[config.mk]
export PLATFORM = ihp-sg13g2
export DESIGN_NAME = write_dac_flat
export DESIGN_NICKNAME = d
export VERILOG_FILES = /design/src/rtl/dac_pkg.sv /design/src/rtl/write_dac_if.sv /design/src/rtl/dac_fifo.sv /design/src/rtl/write_dac.sv /design/src/flat_wrapper.sv
export SDC_FILE = /design/constraint.sdc
export NUM_CORES = 1
export LEC_CHECK = 0
export ABC_CLOCK_PERIOD_IN_PS = 1800
export BUFFER_PORTS_ARGS = -buffer_cell sg13g2_buf_4
export CAP_MARGIN = 10
export CORE_MARGIN = 30
export CORE_UTILIZATION = 30
export DETAILED_ROUTE_END_ITERATION = 16
export PLACE_DENSITY = 0.58
export SLEW_MARGIN = 25
export SYNTH_ARGS = -nofsm -noshare
export SYNTH_HDL_FRONTEND = slang
export SYNTH_SLANG_ARGS = --single-unit
export TNS_END_PERCENT = 5
[constraint.sdc]
create_clock -name clk_400M -period 1.8 [get_ports clk_400M]
set_input_delay 0.36 -clock clk_400M [delete_from_list [all_inputs] [get_ports clk_400M]]
set_output_delay 0.36 -clock clk_400M [all_outputs]
set_load 0.03 [all_outputs]
[src/rtl/dac_pkg.sv]
// -----------------------------------------------------------------------------
// dac_pkg
// Shared defaults for the DAC write path and the matching ADC read-side
// blocks: sample width, DAC clock divider, FIFO depth and the idle
// (mid-scale) code.
// Ports: none (package).
// -----------------------------------------------------------------------------
`timescale 1ns/1ps
package dac_pkg;

    localparam int DAC_DATA_W = 12;              // sample / DAC bus width
    localparam int DAC_DIV    = 4;               // clk_400M cycles per dac_clk period
    localparam int DAC_DEPTH  = 4;               // sample FIFO depth
    localparam logic [11:0] DAC_IDLE_CODE = 12'd2048; // offset-binary mid-scale

    // Width of a counter that has to hold 0..div-1 (never less than 1 bit).
    function automatic int phase_w(input int div);
        return (div > 2) ? $clog2(div) : 1;
    endfunction

endpackage

[src/rtl/write_dac_if.sv]
// -----------------------------------------------------------------------------
// write_dac_if
// Sample handshake between a producer and the DAC writer.
//   sample_in    : offset-binary sample
//   sample_valid : sample_in is valid this cycle
//   sample_ready : consumer accepts a sample this cycle
// Modports: master = producer, slave = write_dac.
// -----------------------------------------------------------------------------
`timescale 1ns/1ps
interface write_dac_if
    import dac_pkg::*;
#(
    parameter int DATA_W = DAC_DATA_W
) ();

    logic [DATA_W-1:0] sample_in;
    logic              sample_valid;
    logic              sample_ready;

    modport master (
        output sample_in,
        output sample_valid,
        input  sample_ready
    );

    modport slave (
        input  sample_in,
        input  sample_valid,
        output sample_ready
    );

endinterface

[src/rtl/dac_fifo.sv]
// -----------------------------------------------------------------------------
// dac_fifo
// Single-clock first-word-fall-through sample FIFO. The head entry is visible
// combinationally on head so the DAC slot logic can load it on the same edge
// that pops it.
// Ports:
//   clk_400M, rst    : clock, asynchronous active-high reset
//   push, push_data  : write request (ignored when full, even if popping)
//   pop              : read request (ignored when empty)
//   head             : oldest entry
//   full, empty      : occupancy flags
//   level            : occupancy 0..DEPTH
// -----------------------------------------------------------------------------
`timescale 1ns/1ps
module dac_fifo
    import dac_pkg::*;
#(
    parameter int DATA_W = DAC_DATA_W,
    parameter int DEPTH  = DAC_DEPTH
) (
    input  logic                       clk_400M,
    input  logic                       rst,
    input  logic                       push,
    input  logic [DATA_W-1:0]          push_data,
    input  logic                       pop,
    output logic [DATA_W-1:0]          head,
    output logic                       full,
    output logic                       empty,
    output logic [$clog2(DEPTH):0]     level
);

    localparam int AW = $clog2(DEPTH);
    localparam int LW = AW + 1;

    logic [DATA_W-1:0] mem [DEPTH];
    logic [AW-1:0]     wr_ptr_reg;
    logic [AW-1:0]     rd_ptr_reg;
    logic [LW-1:0]     level_reg;
    logic              do_push;
    logic              do_pop;

    assign full    = (level_reg == LW'(DEPTH));
    assign empty   = (level_reg == '0);
    // Accept decisions use the flags from before this edge, so a full FIFO
    // refuses a push even when a pop frees a slot on the same edge.
    assign do_push = push && !full;
    assign do_pop  = pop && !empty;
    assign head    = mem[rd_ptr_reg];
    assign level   = level_reg;

    // Storage has no reset: contents are meaningless once the pointers clear.
    always_ff @(posedge clk_400M) begin
        if (do_push) begin
            mem[wr_ptr_reg] <= push_data;
        end
    end

    // DEPTH is a power of two, so pointers wrap by plain overflow.
    always_ff @(posedge clk_400M or posedge rst) begin
        if (rst) begin
            wr_ptr_reg <= '0;
            rd_ptr_reg <= '0;
            level_reg  <= '0;
        end else begin
            if (do_push) begin
                wr_ptr_reg <= wr_ptr_reg + 1'b1;
            end
            if (do_pop) begin
                rd_ptr_reg <= rd_ptr_reg + 1'b1;
            end
            case ({do_push, do_pop})
                2'b10:   level_reg <= level_reg + 1'b1;
                2'b01:   level_reg <= level_reg - 1'b1;
                default: level_reg <= level_reg;
            endcase
        end
    end

endmodule

[src/rtl/write_dac.sv]
// -----------------------------------------------------------------------------
// write_dac
// Buffers producer samples in a small FIFO and presents them to a parallel
// DAC. A phase counter divides clk_400M by DIV to make dac_clk; dac_data only
// changes on the dac_clk falling edge ("update slot"), giving DIV/2 cycles of
// setup before the DAC latches on the rising edge.
// Ports:
//   clk_400M, rst  : clock, asynchronous active-high reset
//   en             : 1 = pop samples to the DAC, 0 = drive IDLE_CODE
//   smp            : sample handshake (slave side)
//   underflow_clr  : clears the sticky underflow flag
//   dac_clk        : registered DAC sample clock
//   dac_data       : registered DAC data bus
//   fifo_level     : FIFO occupancy
//   underflow      : sticky, set when an enabled slot finds the FIFO empty
// -----------------------------------------------------------------------------
`timescale 1ns/1ps
module write_dac
    import dac_pkg::*;
#(
    parameter int                DATA_W    = DAC_DATA_W,
    parameter int                DIV       = DAC_DIV,
    parameter int                DEPTH     = DAC_DEPTH,
    parameter logic [DATA_W-1:0] IDLE_CODE = DATA_W'(DAC_IDLE_CODE)
) (
    input  logic                   clk_400M,
    input  logic                   rst,
    input  logic                   en,
    input  logic                   underflow_clr,
    write_dac_if.slave             smp,
    output logic                   dac_clk,
    output logic [DATA_W-1:0]      dac_data,
    output logic [$clog2(DEPTH):0] fifo_level,
    output logic                   underflow
);

    localparam int              CNT_W    = phase_w(DIV);
    localparam logic [CNT_W-1:0] CNT_MAX = CNT_W'(DIV - 1);
    localparam logic [CNT_W-1:0] CNT_HALF = CNT_W'(DIV / 2);

    logic [CNT_W-1:0]  cnt_reg;
    logic [CNT_W-1:0]  cnt_next;
    logic              dac_clk_reg;
    logic [DATA_W-1:0] dac_data_reg;
    logic              underflow_reg;
    logic              slot;
    logic              fifo_pop;
    logic              fifo_full;
    logic              fifo_empty;
    logic [DATA_W-1:0] fifo_head;

    assign cnt_next = (cnt_reg == CNT_MAX) ? '0 : cnt_reg + 1'b1;
    // The edge on which the counter returns to 0 is the update slot.
    assign slot     = (cnt_reg == CNT_MAX);
    // Emptiness is judged before this edge: a sample pushed on the slot edge
    // itself is not popped until the following slot.
    assign fifo_pop = slot && en && !fifo_empty;

    assign smp.sample_ready = !fifo_full;

    dac_fifo #(
        .DATA_W (DATA_W),
        .DEPTH  (DEPTH)
    ) u_fifo (
        .clk_400M  (clk_400M),
        .rst       (rst),
        .push      (smp.sample_valid),
        .push_data (smp.sample_in),
        .pop       (fifo_pop),
        .head      (fifo_head),
        .full      (fifo_full),
        .empty     (fifo_empty),
        .level     (fifo_level)
    );

    always_ff @(posedge clk_400M or posedge rst) begin
        if (rst) begin
            cnt_reg       <= '0;
            dac_clk_reg   <= 1'b0;
            dac_data_reg  <= IDLE_CODE;
            underflow_reg <= 1'b0;
        end else begin
            cnt_reg     <= cnt_next;
            // Derived from the next count so clock and counter move together.
            dac_clk_reg <= (cnt_next >= CNT_HALF);

            if (slot) begin
                if (!en) begin
                    dac_data_reg <= IDLE_CODE;
                end else if (!fifo_empty) begin
                    dac_data_reg <= fifo_head;
                end
            end

            // Set has priority over clear.
            if (slot && en && fifo_empty) begin
                underflow_reg <= 1'b1;
            end else if (underflow_clr) begin
                underflow_reg <= 1'b0;
            end
        end
    end

    assign dac_clk   = dac_clk_reg;
    assign dac_data  = dac_data_reg;
    assign underflow = underflow_reg;

endmodule

[src/flat_wrapper.sv]
// flat-port wrapper written by rule: the top's interface ports become plain ports
module write_dac_flat import dac_pkg::*;
#(
    parameter int                DATA_W    = DAC_DATA_W,
    parameter int                DIV       = DAC_DIV,
    parameter int                DEPTH     = DAC_DEPTH,
    parameter logic [DATA_W-1:0] IDLE_CODE = DATA_W'(DAC_IDLE_CODE)
)
  (clk_400M, rst, en, underflow_clr, dac_clk, dac_data, fifo_level, underflow, smp_sample_in, smp_sample_valid, smp_sample_ready);
  write_dac_if #(.DATA_W(DATA_W)) smp_i ();
  input  logic clk_400M;
  input  logic rst;
  input  logic en;
  input  logic underflow_clr;
  output logic dac_clk;
  output logic [DATA_W-1:0] dac_data;
  output logic [$clog2(DEPTH):0] fifo_level;
  output logic underflow;
  input wire logic [$bits(smp_i.sample_in)-1:0] smp_sample_in;
  input wire logic [$bits(smp_i.sample_valid)-1:0] smp_sample_valid;
  output wire logic [$bits(smp_i.sample_ready)-1:0] smp_sample_ready;
  assign smp_i.sample_in = smp_sample_in;
  assign smp_i.sample_valid = smp_sample_valid;
  assign smp_sample_ready = smp_i.sample_ready;
  write_dac #(.DATA_W(DATA_W), .DIV(DIV), .DEPTH(DEPTH), .IDLE_CODE(IDLE_CODE)) u_core (.clk_400M(clk_400M), .rst(rst), .en(en), .underflow_clr(underflow_clr), .smp(smp_i), .dac_clk(dac_clk), .dac_data(dac_data), .fifo_level(fifo_level), .underflow(underflow));
endmodule
* Word-level counts from Yosys, hierarchy flattened *
Memories as Yosys holds them, arrays and structs flattened.
Cells that the tools add are included.
Widths: inputs -> output; s select.

cells by class
  $add $sub $neg = 5
  multiply operators = 0
  div/mod/pow operators = 0
  $lt $le $gt $ge = 1
  equal/unequal tests = 5
  shift-type cells = 0
  muxes and demuxes = 8
  bitwise gates (word level) = 0
  reductions and logical operators = 11

operators with widths
  kind                 count
  $mux 12              2
  $add 2x1->2 const B  3
  $pmux 3 s2           1
  $logic_and 1x1->1    5
  $eq 2x2->1 const B   2
  $mux 1               4
  $reduce_bool 2->1    2
  $add 3x1->3 const B  1
  $eq 3x3->1 const B   1
  $logic_not 3->1      1
  $sub 3x1->3 const B  1
  $eq 2x1->1 const B   1
  $ge 2x2->1 const B   1
  $logic_not 1->1      2
  $mux 2               1
  $ne 2x2->1 const B   1
  $reduce_and 2->1     1

storage, ports and cells
  register bits = 23
  bits in latches = 0
  memory bits (writable) = 48
  memory bits (read-only) = 0
  input bits = 17
  output and inout port bits = 18
  logic and storage cells = 38
  memories kept = 1

memories
  memory             depth  width  read ports  clocked after Yosys merged registers in  wr ports  line            source
  u_core.u_fifo.mem  4      12     1           0                                        1         dac_fifo.sv:35  logic [DATA_W-1:0] mem [DEPTH];

* Depth between registers and ports, before layout *
Gate-level depths: netlist of run 1.

  depth after elaboration = 6
  gate-level depth with buffers = 6
  gate-level depth less buffers = 4

* Hierarchy *
A second synthesis of run 1 with hierarchy kept.

second synthesis, totals
  cells, all modules = 230
  area total of the unflattened synthesis = 5,771.6 µm²

by module, submodules not included
  module     times used  cells an instance  area an instance (µm²)  seq. area each (µm²)
  dac_fifo   1           164                4,606.8                 2,694.4
  write_dac  1           66                 1,164.8                 734.8

* Worst setup path before layout of run 1 *
OpenSTA, ideal clock, no wires.

  kind = flip-flop to flip-flop
  start = register u_core.u_fifo.level_reg[0] (netlist: u_core.u_fifo.level[0])
  end = memory u_core.u_fifo.mem[3][10] (netlist bit)
  arrival time = 1,006 ps
  required time = 1,678 ps
  slack = 672 ps
  cell stages (with the launch flop) = 6
  buffers on the path = 1
  cell sequence = dfrbpq_1 > nor2_2 > a21oi_2 > and3_1 > buf_4 > mux2_1

between the ends
  longest elaborated chain between the ends = 5

ends and longest elaborated chain
  item                          line            source
  start: declaration            dac_fifo.sv:38  logic [LW-1:0] level_reg;
  start signal: assignment      dac_fifo.sv:72  2'b10: level_reg <= level_reg + 1'b1;
  start signal: assignment      dac_fifo.sv:73  2'b01: level_reg <= level_reg - 1'b1;
  start signal: assignment      dac_fifo.sv:74  default: level_reg <= level_reg;
  $eq 3x3->1                    dac_fifo.sv:42  assign full = (level_reg == LW'(DEPTH));
  $logic_not 1->1               dac_fifo.sv:46  assign do_push = push && !full;
  $logic_and 1x1->1             dac_fifo.sv:46
  $mux 1                        dac_fifo.sv:53  if (do_push) begin
  $mux 1 (implied by the code)  dac_fifo.sv:54  mem[wr_ptr_reg] <= push_data;
  end: declaration              dac_fifo.sv:35

No other way between the ends.

* Worst setup path after layout of run 1 *
  start = register u_core.u_fifo.level_reg[0] (netlist: u_core.u_fifo.level[0])
  end = memory u_core.u_fifo.mem[3][2] (netlist bit)

Same word-level chain as after synthesis.

==> qor_table.md, run 1 <==
| Quantity | Reported |
| --- | --- |
| Status | finished with violations |
| Failing checks | fanout limit |
| H-tree lvl count | 4 |
| Launch point of the worst reg-to-reg path | u_core.u_fifo.level[0] |
| Mapped Cells | 208 |
| List of cells traversed by the critical path | nor2_2 -> a21oi_2 -> and3_1 -> buf_2 -> mux2_1 |
| Area grow syn2layout | 23.8% |
| Overall overflow remaining after global route | 0 |
| Clk_skew | 0.00310 ns |
| Post-cts repair resize count | 0 |
| Detail Placement HPWL | 6990 um |
| Global-route usage over all layers | 3.44% |
| Die Height | 195 um |
| Tightest Pin Transition | 0.402 ns |
| 1st-iter DRT viols | 52 |
| Hold Fails Final Rpt | 0 |
| Routed wire length | 9360 um |
| Switching fraction of total power | 21.4% |
| Achievable clock frequency | 0.778 GHz |
| Post-synthesis register bit count | 70 |
| CTS root buffer | buf_4 |
| Tap Count | 0 |
| Post-CTS Hold Buffers | 0 |
| Synth warnings | 1 |
| Placed Cells | 293 |
| Clock Sinks | 70 |
| RePlAce Congestion | 0.503 |
| Worst Reg2Reg Path Length in Cells | 5 |
| Share of the yosys chip area belonging to registers | 62.4% |
| Number of antenna violations at the first check in global routing | 0 |
| Row count | 35 |
| Worst path slowest cell | dfrbpq_1 |
| Unrepaired setup endpoints after global routing | no |
| Mapped Avg Cell Area | 26.4 um2 |
| Worst skew pair latency | 0.34 ns |
| Final nets | 329 |
| Area inside the core boundary | 17800 um2 |
| Slew HR | 84.0% |
| CTS tree | built |
| Delay of the slowest cell on the worst path | 0.27 ns |
| Logic gate share of total power | 24.0% |
| Vias in the first global route | 2026 |
| Via density per instance | 5.60 |
| Cell area after synthesis | 5490 um2 |
| First-pass detailed-route iteration total | 4 |
| Data required time at the worst endpoint | 2.02 ns |
| Clock share of power | 18.9% |
| Num ports | 35 |
| Final critical-path required period | 1.29 ns |
| Count of final max-slew check failures | 0 |
| Min-Delay Startpoint | smp_sample_in[10] |
| Crit Path Class | flop to flop |
| Crit path DAT | 1.51 ns |
| Detailed-route wire length per cell | 29.2 um |
| Share of post-route cells with drive strength above 1 | 18.1% |
| Final setup fails | 0 |
| Vias after detailed routing | 1793 |
| Final-layout setup total negative slack | 0 ns |
| Endpoint of the worst hold-timing path | u_core.u_fifo.mem[1][10] |
| Ratio of final minimum period to clock period | 71.4% |
| Total power of the final layout | 5.94 mW |
| R2R Path End | u_core.u_fifo.mem[3][2] |
| Sw Pwr | 1.27 mW |
| Clock-pin transition on the worst setup and hold timing paths | 0.03 ns |
| Ratio of total power to cell area | 874 nW/um2 |
| Static power due to leakage | 732 nW |
| CTS buffer count | 17 |
| Drt drc | 0 |
| Distinct cell type count of the synthesized netlist | 25 |
| Number of standard cells in the final layout excluding fillers | 320 |
| Die outline width | 195 um |
| Element type at the critical path start | flop |
| Max reg flops | 48 |
| Highest net fanout along the worst path | 8 |
| Number of I/O port buffers | 34 |
| Internal power consumption | 4.67 mW |
| Die Area | 38200 um2 |
| Global-route wire length before repair | 14300 um |
| Max-fanout violation count | 1 |
| Maximum capacitance violations | 0 |
| Share of total power in sequential cells | 57.1% |
| Path category of the worst min-delay check | primary input to flop |
| Hold-critical path depth | 2 |
| DRT antenna net count | 0 |
| Highest ir drop seen on vdd | 11700 uV |
| Maximum number of pins on one net before global-route repair | 17 |
| Total setup buffers inserted after CTS | 0 |
| Antenna diode count | 0 |
| Critical Path End Type | flop |
| Maximum buffer depth of the clock tree | 2 |
| Initial core utilization | 30.8% |
| Worst-case register-to-register setup slack | 0.51 ns |
cells in the mapped netlist:
library cell  instances  area share, %
a21o_1                1           0.23
buf_2                 4           0.66
nand3_1               2           0.33
nor3_1                2           0.33
and2_1                1           0.17
dfrbpq_1             70             62
nor2_1                2           0.26
and3_1                2           0.46
a21oi_2               1           0.26
nand2b_1              1           0.17
a221oi_1              1           0.26
nand2_1               6           0.79
buf_4                 4            1.1
buf_1                 2           0.26
inv_1                19            1.9
mux2_1               49             16
tiehi                 1           0.13
a21oi_1               3           0.50
o21ai_1               3           0.50
xnor2_1               3           0.79
xor2_1                3           0.79
a22oi_1              12            2.4
nand3b_1              2           0.46
mux4_1               12            8.3
nor2_2                2           0.40
logic make-up (layout without fill, tap and decap cells):
family                 count (synthesis)  in the layout  share of synthesized area, %
XOR/XNOR                               6              6                          1.59
multiplexers                          61             61                          24.5
other                                  1             48                         0.132
flip-flops                            70             70                          62.4
AND/OR/NAND/NOR                       20             20                          3.37
buffers and inverters                 29             94                          3.86
AO/OA/AOI/OAI                         21             21                          4.12
metrics by stage:
| stage | utilization [%] | hold slack [ns] | area (um2) | setup WS, ns |
|---|---|---|---|---|
| 2_1_floorplan | - | 0.260 | 5840 | 0.672 |
| 3_3_place_gp | 35.6 | 0.280 | 6360 | 0.398 |
| 3_5_place_dp | 35.6 | 0.284 | 6360 | 0.380 |
| 4_1_cts | 38.1 | 0.216 | 6800 | 0.482 |
| 5_1_grt | 38.1 | 0.196 | 6800 | 0.416 |
| 6_report | 38.1 | 0.225 | 6800 | 0.514 |
per-layer routing:
metal	global-route usage [%]	wire length (um)	part of all wire, %
Metal2	7.74	4740	51
Metal3	6.17	4610	49
Metal4	0	2	0.021
Metal5	0	0	0
cell type report:
type / instances / area, um2
fill: 1099 / 11000
sequential: 70 / 3430
tie: 48 / 348
multi-input combinational: 108 / 1850
clock inverter: 10 / 54.4
clock buffer: 17 / 392
timing repair buffer: 48 / 631
inverter: 19 / 103
layout by cell type, fill, tap and decap left out:
| cell | synthesis | routed |
|---|---|---|
| buf_2 | 4 | 2 |
| and2_1 | 1 | 1 |
| o21ai_1 | 3 | 3 |
| mux2_1 | 49 | 49 |
| a221oi_1 | 1 | 1 |
| xor2_1 | 3 | 3 |
| and3_1 | 2 | 2 |
| a21o_1 | 1 | 1 |
| tiehi | 1 | 48 |
| buf_4 | 4 | 35 |
| a22oi_1 | 12 | 12 |
| nand2b_1 | 1 | 1 |
| mux4_1 | 12 | 12 |
| xnor2_1 | 3 | 3 |
| dfrbpq_1 | 70 | 70 |
| a21oi_1 | 3 | 3 |
| nand2_1 | 6 | 6 |
| buf_1 | 2 | 10 |
| nand3_1 | 2 | 2 |
| nand3b_1 | 2 | 2 |
| a21oi_2 | 1 | 1 |
| inv_1 | 19 | 29 |
| nor2_1 | 2 | 2 |
| nor2_2 | 2 | 2 |
| buf_8 | 0 | 18 |
| nor3_1 | 2 | 2 |
power by group through the flow:
| stage | clock network, mW | logic [mW] | registers [mW] |
|---|---|---|---|
| after floorplan | 0 | 1.05 | 3.37 |
| after global placement | 0 | 1.44 | 3.42 |
| after detailed placement | 0 | 1.45 | 3.42 |
| after CTS | 1.14 | 1.46 | 3.40 |
| after global routing | 1.21 | 1.54 | 3.46 |
| final | 1.12 | 1.43 | 3.39 |
worst max-delay path: cells and delay by family, from the launching register on:
family / cells / cell delay (ns)
AND/OR/NAND/NOR: 2 / 0.35
flip-flops: 1 / 0.27
buffers and inverters: 1 / 0.21
multiplexers: 1 / 0.19
AO/OA/AOI/OAI: 1 / 0.15
worst max-delay path by stage:
stage,startpoint,endpoint,cells past startpoint
floorplan,u_core.u_fifo.level[0],u_core.u_fifo.mem[3][10],5
global placement,smp_sample_valid,u_core.u_fifo.mem[3][7],6
detailed placement,smp_sample_valid,u_core.u_fifo.mem[3][2],6
CTS,u_core.u_fifo.level[0],u_core.u_fifo.mem[3][2],5
global route,u_core.u_fifo.level[0],u_core.u_fifo.mem[3][4],5
finish,u_core.u_fifo.level[0],u_core.u_fifo.mem[3][2],5
(Power assumes the default switching activity.)
==> run 2, diff against run 1 <==
--- a/config.mk
+++ b/config.mk
@@ -5,13 +5,13 @@
 export SDC_FILE = /design/constraint.sdc
 export NUM_CORES = 1
 export LEC_CHECK = 0
-export ABC_CLOCK_PERIOD_IN_PS = 1800
+export ABC_CLOCK_PERIOD_IN_PS = 1000
 export BUFFER_PORTS_ARGS = -buffer_cell sg13g2_buf_4
 export CAP_MARGIN = 10
 export CORE_MARGIN = 30
 export CORE_UTILIZATION = 30
 export DETAILED_ROUTE_END_ITERATION = 16
-export PLACE_DENSITY = 0.58
+export PLACE_DENSITY = 0.6
 export SLEW_MARGIN = 25
 export SYNTH_ARGS = -nofsm -noshare
 export SYNTH_HDL_FRONTEND = slang
==> constraint.sdc (replaced) <==
create_clock -name clk_400M -period 1 [get_ports clk_400M]
set_input_delay 0.2 -clock clk_400M [delete_from_list [all_inputs] [get_ports clk_400M]]
set_output_delay 0.2 -clock clk_400M [all_outputs]
set_load 0.03 [all_outputs]
==> run 2 against run 1 <==
The run still ends with fanout limit unresolved. Clock-buffer cell count is the same. Die area is the same. Worst hold slack lost 0.15 ns. Worst setup slack lost 0.50 ns. Global-route usage is essentially flat. Clock power grew 79%. First-iteration DRC count shrank 33%. Largest power group unchanged.
==> qor_table.md, run 2 (synthesized netlist as in run 1, its figures left out) <==
| Quantity | Reported |
| --- | --- |
| Critical Path End Type | output pin |
| Top delay family on crit path | flip-flops |
| Global-route usage over all layers | 3.40% |
| Final setup fails | 0 |
| Element type at the critical path start | flop |
| Vias after detailed routing | 1811 |
| Metal2 wire length | 4570 um |
| Number of antenna violations at the first check in global routing | 0 |
| Number of standard cells in the final layout excluding fillers | 333 |
| RePlAce Congestion | 0.513 |
| Slew HR | 92.5% |
| Worst path slowest cell | dfrbpq_2 |
| Post-route worst hold slack | 0.0698 ns |
| Unrepaired setup endpoints after global routing | yes |
| Count of final max-slew check failures | 0 |
| Ratio of final minimum period to clock period | 98.4% |
| Clock-pin transition on the worst setup and hold timing paths | 0.03 ns |
| Initial core utilization | 30.8% |
| Combined buffer and inverter count along the critical path | 1 |
| Area inside the core boundary | 17800 um2 |
| Placed Cells | 305 |
| DRT antenna net count | 0 |
| Maximum number of pins on one net before global-route repair | 17 |
| Ratio of total power to cell area | 1550 nW/um2 |
| Number of I/O port buffers | 34 |
| Crit Path Class | flop to output pin |
| 1st-iter DRT viols | 35 |
| Post-layout instance area | 7040 um2 |
| Global-route wire length before repair | 14100 um |
| Maximum capacitance violations | 0 |
| Leading cell types in the layout, fill and taps excluded | dfrbpq_1 (67), mux2_1 (49), tiehi (48) |
| Tap Count | 0 |
| Detail Placement HPWL | 6980 um |
| Area grow syn2layout | 28.1% |
| Most common cell after layout, fill and taps aside | dfrbpq_1 |
| Hold Fails Final Rpt | 0 |
| CTS tree | built |
| Failing checks | fanout limit |
| Share of post-route cells with drive strength above 1 | 24.3% |
| Crit path DAT | 0.78 ns |
| Post-CTS Hold Buffers | 0 |
| Antenna diode count | 0 |
| Clk_skew | 0.00597 ns |
| Post-DP Area | 6540 um2 |
| Metal3 wire length | 4570 um |
| Path category of the worst min-delay check | primary input to flop |
| Clock Sinks | 70 |
| Data required time at the worst endpoint | 0.80 ns |
| Row count | 35 |
| Delay of the slowest cell on the worst path | 0.20 ns |
| Worst slack, placed | 0.0184 ns |
| CTS buffer count | 17 |
| H-tree lvl count | 4 |
| Die Area | 38200 um2 |
| Die outline width | 195 um |
| Drt drc | 0 |
| Final critical-path required period | 0.984 ns |
| Highest ir drop seen on vdd | 19900 uV |
| Final nets | 342 |
| Status | finished with violations |
| First-pass detailed-route iteration total | 4 |
| Static power due to leakage | 727 nW |
| Worst skew pair latency | 0.33 ns |
| CTS root buffer | buf_4 |
| Die Height | 195 um |
| Max reg flops | 48 |
| Smallest setup slack after layout | 0.0165 ns |
| Num ports | 35 |
| Total power of the final layout | 10.9 mW |
| Maximum buffer depth of the clock tree | 2 |
| Via density per instance | 5.44 |
| Routed wire length | 9250 um |
| Overall overflow remaining after global route | 0 |
| Max-fanout violation count | 1 |
| List of cells traversed by the critical path | nor2_2 -> nand2_2 -> buf_8 |
| Tightest Pin Transition | 0.189 ns |
| Highest net fanout along the worst path | 3 |
| Metal4 WL post-DR | 100 um |
| Achievable clock frequency | 1.02 GHz |
| Vias in the first global route | 2028 |
| Detailed-route wire length per cell | 27.8 um |
## run 2: final timing paths
path / from / endpoint / slack [ns] / cells past startpoint
worst max-delay path: u_core.u_fifo.level[1] / smp_sample_ready / 0.02 / 3
worst min-delay path: smp_sample_in[10] / u_core.u_fifo.mem[3][10] / 0.07 / 2
worst max register to register: u_core.u_fifo.level[1] / u_core.u_fifo.mem[3][4] / 0.07 / 5
worst min register to register: u_core.cnt_reg[0] / u_core.cnt_reg[0] / 0.29 / 1
max in group asynchronous: rst / u_core.u_fifo.wr_ptr_reg[0] / 0.62 / 3
min in group asynchronous: rst / u_core.dac_data[11] / 0.18 / 2
## run 2: metrics by stage
step | util [%] | setup TNS, ns
2_1_floorplan | - | -0.111
3_3_place_gp | 36.7 | 0
3_5_place_dp | 36.7 | 0
4_1_cts | 39.2 | 0
5_1_grt | 39.4 | -0.0446
6_report | 39.4 | 0
## run 2: timing repair
action,in CTS,in global routing
endpoints found under the setup margin,3,10
setup buffers,2,0
pin swaps,0,2
hold endpoints to repair,0,0
gates resized for setup,2,7
## run 2: layer usage
| layer | track usage, % | share of wire (%) |
|---|---|---|
| Metal2 | 7.48 | 49 |
| Metal3 | 6.23 | 49 |
| Metal4 | 0 | 1.1 |
| Metal5 | 0 | 0.065 |
## run 2: layout make-up
cell class,count,area (um2)
Inverter,19,103
Tie cell,48,348
Clock buffer,17,392
Fill cell,1072,10800
Sequential cell,70,3430
Timing Repair Buffer,61,847
Clock inverter,10,54.4
Multi-Input combinational cell,108,1860
## run 2: where the power goes
group          switching (mW)  internal (mW)  total (mW)
registers               0.488           5.53        6.02
clock network           0.774           1.23        2.01
logic                    1.05           1.83        2.87
total                    2.31           8.59        10.9
